--- src/rtl/rv32_fetch_queue.sv ---
// Fetch stage for the rv32 core: owns the fetch PC, issues sequential requests,
// and buffers returned {pc, instr} pairs in a DEPTH-entry FIFO toward decode.
module rv32_fetch_queue #(
    parameter int          DEPTH    = 4,
    parameter logic [31:0] RESET_PC = 32'h0000_0000,
    localparam int         CW       = $clog2(DEPTH + 1)
) (
    input  logic          clk,
    input  logic          resetn,
    output logic [31:0]   instr_addr,
    output logic          instr_req,
    input  logic [31:0]   instr_bus,
    input  logic          instr_ready,
    input  logic          redirect_valid,
    input  logic [31:0]   redirect_pc,
    output logic          fetch_valid,
    input  logic          fetch_ready,
    output logic [31:0]   fetch_instr,
    output logic [31:0]   fetch_pc,
    output logic [CW-1:0] queue_count,
    output logic          queue_full
);

    localparam int PW = $clog2(DEPTH);

    logic [31:0]   next_pc;
    logic [PW-1:0] head;
    logic [PW-1:0] tail;
    logic [CW-1:0] count;
    logic [31:0]   mem_pc    [DEPTH];
    logic [31:0]   mem_instr [DEPTH];
    logic          pop;
    logic          push;
    logic          space;

    // A redirect hides the head so decode never consumes a wrong-path entry.
    assign fetch_valid = (count != '0) & ~redirect_valid;
    assign pop         = fetch_valid & fetch_ready;
    assign space       = (count < CW'(DEPTH)) | pop;
    assign instr_req   = space & ~redirect_valid & resetn;
    assign push        = instr_req & instr_ready;

    assign instr_addr  = next_pc;
    assign fetch_instr = mem_instr[head];
    assign fetch_pc    = mem_pc[head];
    assign queue_count = count;
    assign queue_full  = (count == CW'(DEPTH));

    // NOTE: storage is deliberately left out of reset; entries are only read
    // once count says they were written, and resetting them only costs area.
    always_ff @(posedge clk) begin
        if (push) begin
            mem_pc[tail]    <= next_pc;
            mem_instr[tail] <= instr_bus;
        end
    end

    always_ff @(posedge clk or negedge resetn) begin
        if (!resetn) begin
            next_pc <= RESET_PC;
            head    <= '0;
            tail    <= '0;
            count   <= '0;
        end else if (redirect_valid) begin
            next_pc <= redirect_pc & 32'hFFFF_FFFC;
            head    <= '0;
            tail    <= '0;
            count   <= '0;
        end else begin
            if (push) begin
                tail    <= tail + PW'(1);
                next_pc <= next_pc + 32'd4;
            end
            if (pop) begin
                head <= head + PW'(1);
            end
            case ({push, pop})
                2'b10:   count <= count + CW'(1);
                2'b01:   count <= count - CW'(1);
                default: count <= count;
            endcase
        end
    end

endmodule

--- config.mk ---
export PLATFORM = asap7
export DESIGN_NAME = rv32_fetch_queue
export DESIGN_NICKNAME = d
export VERILOG_FILES = /design/src/rtl/rv32_fetch_queue.sv
export SDC_FILE = /design/constraint.sdc
export NUM_CORES = 1
export LEC_CHECK = 0
export BUFFER_PORTS_ARGS = -buffer_cell BUFx4_ASAP7_75t_R
export CAP_MARGIN = 5
export CORE_ASPECT_RATIO = 0.8
export CORE_MARGIN = 1
export CORE_UTILIZATION = 55
export CORNER = TC
export DETAILED_ROUTE_END_ITERATION = 12
export GPL_TIMING_DRIVEN = 0
export PLACE_DENSITY = 0.75
export SKIP_CTS_REPAIR_TIMING = 1
export SLEW_MARGIN = 20
export SYNTH_ARGS = -nofsm -noshare
export SYNTH_HDL_FRONTEND = slang
export SYNTH_SLANG_ARGS = --single-unit
--- constraint.sdc ---
# times in ps, capacitances in fF
create_clock -name clk -period 330 [get_ports clk]
set_input_delay 16.5 -clock clk [delete_from_list [all_inputs] [get_ports clk]]
set_output_delay 16.5 -clock clk [all_outputs]
set_load 2 [all_outputs]
==> results of run 1 <==
[kinds of logic after synthesis]
group | Yosys count
buffers and inverters | 302
AO/OA/AOI/OAI | 513
AND/OR/NAND/NOR | 469
flip-flops | 285
other | 2
XOR/XNOR | 1
[cell type report]
cell class	count	area, µm²
sequential	285	86.34
buffer	129	13.91
timing repair buffer	374	33.42
tap	124	3.616
tie	41	1.793
fill	1849	104.4
inverter	173	7.611
clock inverter	2	0.1458
clock buffer	56	8.354
multi-input combinational	983	92.92
[cell usage after synthesis (all sizes together)]
cell and n:
AO21 282, DFFHQN 248, NAND2 186, INV 173, NOR2 133, BUF 129
OA21 122, AND2 69, OA211 66, DFFASRHQN 37, OR3 20, OR4 19
OR2 13, AO32 11, AND3 10, AND4 8, AO221 8, OAI21 8
AO22 6, OR5 6, AO222 4, AOI211 3, NOR3 3, AND5 2
AOI21 2, OAI22 1, TIEHI 1, TIELO 1, XNOR2 1
[critical path, stage by stage, from the launching register on]
cell	delay [ps]
DFFASRHQNx1_ASAP7_75t_R	59
BUFx6f_ASAP7_75t_R	26
BUFx12f_ASAP7_75t_R	23
BUFx6f_ASAP7_75t_R	26
NOR2x1_ASAP7_75t_R	15
AO21x1_ASAP7_75t_R	24
AO21x1_ASAP7_75t_R	22
BUFx4_ASAP7_75t_R	28
[registers in the layout, indices dropped and copies added (netlist names)]
| register | flops |
|---|---|
| instr_addr | 30 |
| mem_instr | 128 |
| mem_pc | 120 |
| head | 2 |
| tail | 2 |
| queue_count | 3 |
[where the power goes]
part	total [mW]	internal, mW	switching [mW]	leakage, nW
clock network	0.839	0.471	0.367	11.2
logic	0.952	0.548	0.404	169
registers	1.44	1.30	0.130	61.8
[per-stage QoR]
step	worst slack, ps	power (mW)	hold WS, ps
2_1_floorplan	19.02	2.059	-4.663
3_3_place_gp	-7.871	2.307	39.13
3_5_place_dp	-10.49	2.315	38.68
4_1_cts	-68.33	3.127	-66.38
5_1_grt	-24.85	3.307	-0.2248
6_report	-12.13	3.226	3.430
[worst paths after layout]
path,startpoint,end,slack (ps),depth (start not counted)
max in group asynchronous,resetn,instr_addr[12],270,4
hold / removal,redirect_pc[14],instr_addr[14],3,5
setup / recovery,head[0],fetch_instr[26],-12,7
min in group asynchronous,resetn,instr_addr[24],12,4
setup reg to reg,instr_addr[10],instr_addr[25],-0.7,7
hold reg to reg,mem_instr[0][7],mem_instr[0][7],65,2
[layer usage]
| metal | share of wire [%] | vias to the layer above |
|---|---|---|
| M1 | - | 6040 |
| M2 | 38 | 8517 |
| M3 | 45 | 1319 |
| M4 | 14 | 187 |
| M5 | 3.2 | 2 |
| M6 | 0.020 | 0 |
| M7 | 0 | - |
==> flow_summary.yaml, run 1 <==
status:
  run_status: "finished, violations left"
  violations: "negative setup slack"
die:
  floorplan.initialDensity_pct: 55.71
  placeableCoreArea_um2: 352.5
  fp-row-count: 62
  chipHeight_um: 18.90
  pin_count: 171
  total_die_area_um2: 437.1
  die_w_um: 23.13
clocking:
  max-clock-path-buffers: 3
  clock_tree_from_tritoncts: "done"
  clock-root-buffer: "BUFx4_ASAP7_75t_R"
  worstSkewPairLatency_ps: 97
  clock_sinks: 285
  ctsHtreeMaxLevel: 2
  cts_buffers: 35
  clk_pin_slew_worst_paths_ps: 16
cells_and_area:
  drive_gt1_share_pct: 41.21
  layout_commonest_cell: "AO21x1_ASAP7_75t_R"
  antennaDiodeCount: 0
  utilization_pct: 70.38
  syn_to_final_growth_pct: 26.33
  fin_area_um2: 248.1
  num-nets-final: 2091
  finish.cell_count_without_fillers: 2167
  final_cell_mix: "AO21x1_ASAP7_75t_R, BUFx2_ASAP7_75t_R, DFFHQNx1_ASAP7_75t_R"
global_route:
  grt.m3_usage_pct: 23.22
  grtUsagem2_pct: 33.97
  grt.overflow.total: 0
  grt_use_total_pct: 12.80
  globalRoute.busiestLayer: "M2"
  grt_max_degree: 41
  m4_demand_to_capacity_share_in_global_routing_pct: 2.965
  grt_pass1_wl_um: 7187
  grt_pass1_vias: 13360
detailed_routing:
  firstDrtPassIters: 4
  post_drt_wl_per_cell_um: 2.308
  route.detailed.drc: 0
  detailroute.wirelength.m3_um: 2226
  postRouteAntennaNets: 0
  route.m4.wl_um: 697
  drt_wl_total_um: 5001
  route.detailed.vias_per_inst: 7.413
  num_vias: 16070
  initial_detailed_routing_violation_count: 429
  detail_route.wirelength.m2_um: 1916
flow_run:
  drv_cap: 0
placement:
  placed_area_um2: 218.5
  finalWeightedCongestion: 0.5956
  place.detailed.hpwl_um: 3449
  place.detailed.instances: 1899
  placement.io_buffers: 164
timing:
  timing.final.crit_period_ps: 342.1
  max_freq_mhz: 2923
  worst_slack_ps: -12.13
  setup_viol: 63
  grt_setup_unrepaired: "yes"
  timing.final.max_slew_violations: 0
  period_share_pct: 103.7
  final_setup_skew_ps: 9.530
  tightestPinTransition_ps: 177.9
  worst_case_headroom_to_the_max_slew_limit_pct: 44.40
  setup-tns-final_ps: -409.5
  final-hold-violation-count: 0
setup_path:
  max_fo_critical_path: 10
  worst_ep_required_time_ps: 314
  arrival_ps: 326
  start_kind: "register"
  setup.worst_path.class: "register to primary output"
  critPathCaptureType: "primary output"
synth:
  combinational_family_with_the_most_area_after_synthesis: "compound AO/OA/AOI/OAI gates"
  fraction_of_synthesized_cell_area_in_xor_and_xnor_cells_pct: 0.08166
  synth_simple_gate_area_share_pct: 21.32
  synth.area.top_cells: "DFFHQNx1_ASAP7_75t_R, AO21x1_ASAP7_75t_R, NAND2x1_ASAP7_75t_R"
  synth-seq-cells: 285
  synth_adder_area_share_pct: 0
  netlist.top_cell.by_area: "DFFHQNx1_ASAP7_75t_R"
  synth_area_um2: 196.4
  synth.lib_cells_used.distinct: 31
  synthesis.area_per_instance_um2: 0.1249
  netlist.area_leader.share_pct: 36.82
  yosysSeqAreaShare_pct: 43.96
  synth_cells: 1572
  area_fraction_in_compound_gates_after_synthesis_pct: 25.76
  yosys_warnings: 1
pwr:
  p_leak_nw: 241.6
  peakVddDrop_mv: 6.279
  cell_pwr_density_mw_per_mm2: 13000
hold_path:
  hold_class: "input pin to register"
Note: power is estimated with default switching activity, not from simulation.
==> run 2, diff against run 1 <==
- CORE_UTILIZATION: 55 -> 45
- PLACE_DENSITY: 0.75 -> 0.64
==> run 2 against run 1 <==
  * The run still ends with negative setup slack unresolved
  * Sequential power is essentially flat
  * Final area shrank 0.44%
  * Clock power shrank 8.8%
  * First-iteration DRC count shrank 18%
  * Wire length grew 4.3%
  * Clock-buffer cell count shrank 30
  * Sequential share of layout area grew 0.15 points
  * Fmax grew 1.8%
  * Setup slack gained 6.0 ps
  * Via count shrank 1.4%
  * Worst hold slack gained 2.0 ps
  * Critical endpoint is now fetch_pc[5]
  * Largest cell class unchanged
==> flow_summary.yaml, run 2 (synthesized netlist as in run 1, its figures left out) <==
status:
  run_status: "finished, violations left"
  violations: "negative setup slack"
cells_and_area:
  syn_to_final_growth_pct: 25.78
  largest_reg_flops: 128
  utilization_pct: 57.67
  final_cell_mix: "AO21x1_ASAP7_75t_R, BUFx2_ASAP7_75t_R, DFFHQNx1_ASAP7_75t_R"
  antennaDiodeCount: 0
  fillers: 2311
  num-nets-final: 2072
  fin_area_um2: 247.0
  layout_commonest_cell: "AO21x1_ASAP7_75t_R"
  drive_gt1_share_pct: 40.57
  regMostFlops: "mem_instr"
die:
  floorplan.initialDensity_pct: 45.85
  chipHeight_um: 20.69
  total_die_area_um2: 524.5
  die_w_um: 25.36
  pin_count: 171
  placeableCoreArea_um2: 428.3
  fp-row-count: 68
global_route:
  grt_use_total_pct: 11.23
  grt_max_degree: 41
  grt_pass1_wl_um: 7438
  grt.overflow.total: 0
  grt_pass1_vias: 13080
clocking:
  clock_sinks: 285
  worstSkewPairLatency_ps: 92
  max-clock-path-buffers: 3
  ctsHtreeMaxLevel: 1
  cts_buffers: 17
  clock_tree_from_tritoncts: "done"
  clock-root-buffer: "BUFx8_ASAP7_75t_R"
  clk_pin_slew_worst_paths_ps: 19
placement:
  place.detailed.hpwl_um: 3613
  placement.io_buffers: 164
  pre_cts_ws_ps: -14.45
  placed_area_um2: 218.8
  finalWeightedCongestion: 0.5812
timing:
  final-hold-violation-count: 0
  worst_case_headroom_to_the_max_slew_limit_pct: 41.84
  period_share_pct: 101.8
  tightestPinTransition_ps: 186.1
  timing.final.max_slew_violations: 0
  final_setup_skew_ps: 10.47
  grt_setup_unrepaired: "yes"
  setup-tns-final_ps: -80.57
  worst_slack_ps: -6.102
  setup_viol: 34
  timing.final.crit_period_ps: 336.1
  max_freq_mhz: 2975
pwr:
  p_sw_share_pct: 28.86
  cell_pwr_density_mw_per_mm2: 12760
  power_frac_comb_pct: 30.3
  totalPowerFinal_mw: 3.152
  p_seq_share_pct: 45.4
  p_switching_uw: 909.6
  peakVddDrop_mv: 4.870
  internal_power_mw: 2.242
  power_frac_clock_pct: 24.3
  p_leak_nw: 242.0
flow_run:
  drv_cap: 0
setup_path:
  arrival_ps: 320
  cp_cell_sequence: "BUFx6f -> BUFx12f -> BUFx12f -> NAND2x1 -> OA211x2 -> AO21x1 -> BUFx4f"
  critical_path.n_buffers_inverters: 4
  max_fo_critical_path: 8
  cp_dominant_cell_by_count: "BUFx12f_ASAP7_75t_R"
  critical-path-max-stage-delay_ps: 59
  critPathSlowestCell: "DFFASRHQNx1_ASAP7_75t_R"
  worstRegToRegCells: 7
  critical-path-top-delay-family: "buffers and inverters"
  start_kind: "register"
  critPathCaptureType: "primary output"
  worst_ep_required_time_ps: 314
  critical_path_cell_count: 7
  setup.worst_path.class: "register to primary output"
detailed_routing:
  route.detailed.drc: 0
  initial_detailed_routing_violation_count: 353
  route.detailed.vias_per_inst: 7.365
  drt_wl_total_um: 5214
  post_drt_wl_per_cell_um: 2.425
  postRouteAntennaNets: 0
  route.m4.wl_um: 550
  firstDrtPassIters: 4
  detailroute.wirelength.m3_um: 2330
  detail_route.wirelength.m2_um: 2182
  num_vias: 15840
hold_path:
  hold_class: "input pin to register"
  min_delay_path_depth: 5
run 2: final cells by class:
| cell class | count | area (µm²) | area share, % |
|---|---|---|---|
| tie cells | 41 | 1.793 | 0.7260 |
| clock inverters | 4 | 0.4374 | 0.1771 |
| inverters | 173 | 7.625 | 3.087 |
| multi-input cells | 983 | 93.09 | 37.69 |
| plain buffers | 129 | 13.85 | 5.607 |
| flip-flops and latches | 285 | 86.34 | 34.95 |
| clock buffers | 26 | 6.153 | 2.491 |
| repair buffers | 373 | 33.75 | 13.66 |
| well taps | 136 | 3.966 | 1.605 |
run 2: tightest hold or removal path: stages:
cell and delay (ps):
BUFx2_ASAP7_75t_R 15, BUFx4_ASAP7_75t_R 24, BUFx2_ASAP7_75t_R 19, AO32x1_ASAP7_75t_R 19, AO21x1_ASAP7_75t_R 18
run 2: through the flow:
step                      hold slack (ps)  instances
final                               5.427       2150
after global routing               0.9300       2150
after CTS                          -57.40       1941
after detailed placement            39.57       1911
after global placement              40.03       1911
after floorplan                    -4.663       1611
run 2: power by group through the flow:
stage / combinational, mW / sequential, mW / clock (mW)
6_report: 0.956 / 1.43 / 0.765
5_1_grt: 1.00 / 1.44 / 0.797
4_1_cts: 0.858 / 1.43 / 0.769
3_5_place_dp: 0.853 / 1.46 / 0
3_3_place_gp: 0.850 / 1.46 / 0
2_1_floorplan: 0.606 / 1.45 / 0
run 2: final timing paths:
check,startpoint,endpoint,slack (ps)
max,head[0],fetch_pc[5],-6
max reg2reg,instr_addr[9],instr_addr[24],4
min,redirect_pc[30],instr_addr[30],5
min in group asynchronous,resetn,instr_addr[21],14
max in group asynchronous,resetn,instr_addr[3],263
min reg2reg,mem_instr[0][9],mem_instr[0][9],65
run 2: layer usage:
| layer | GRT usage [%] | part of all wire [%] |
|---|---|---|
| M2 | 29.46 | 42 |
| M3 | 20.90 | 45 |
| M4 | 2.465 | 11 |
| M5 | 2.070 | 2.9 |
| M6 | 0 | 0 |
| M7 | 0 | 0 |
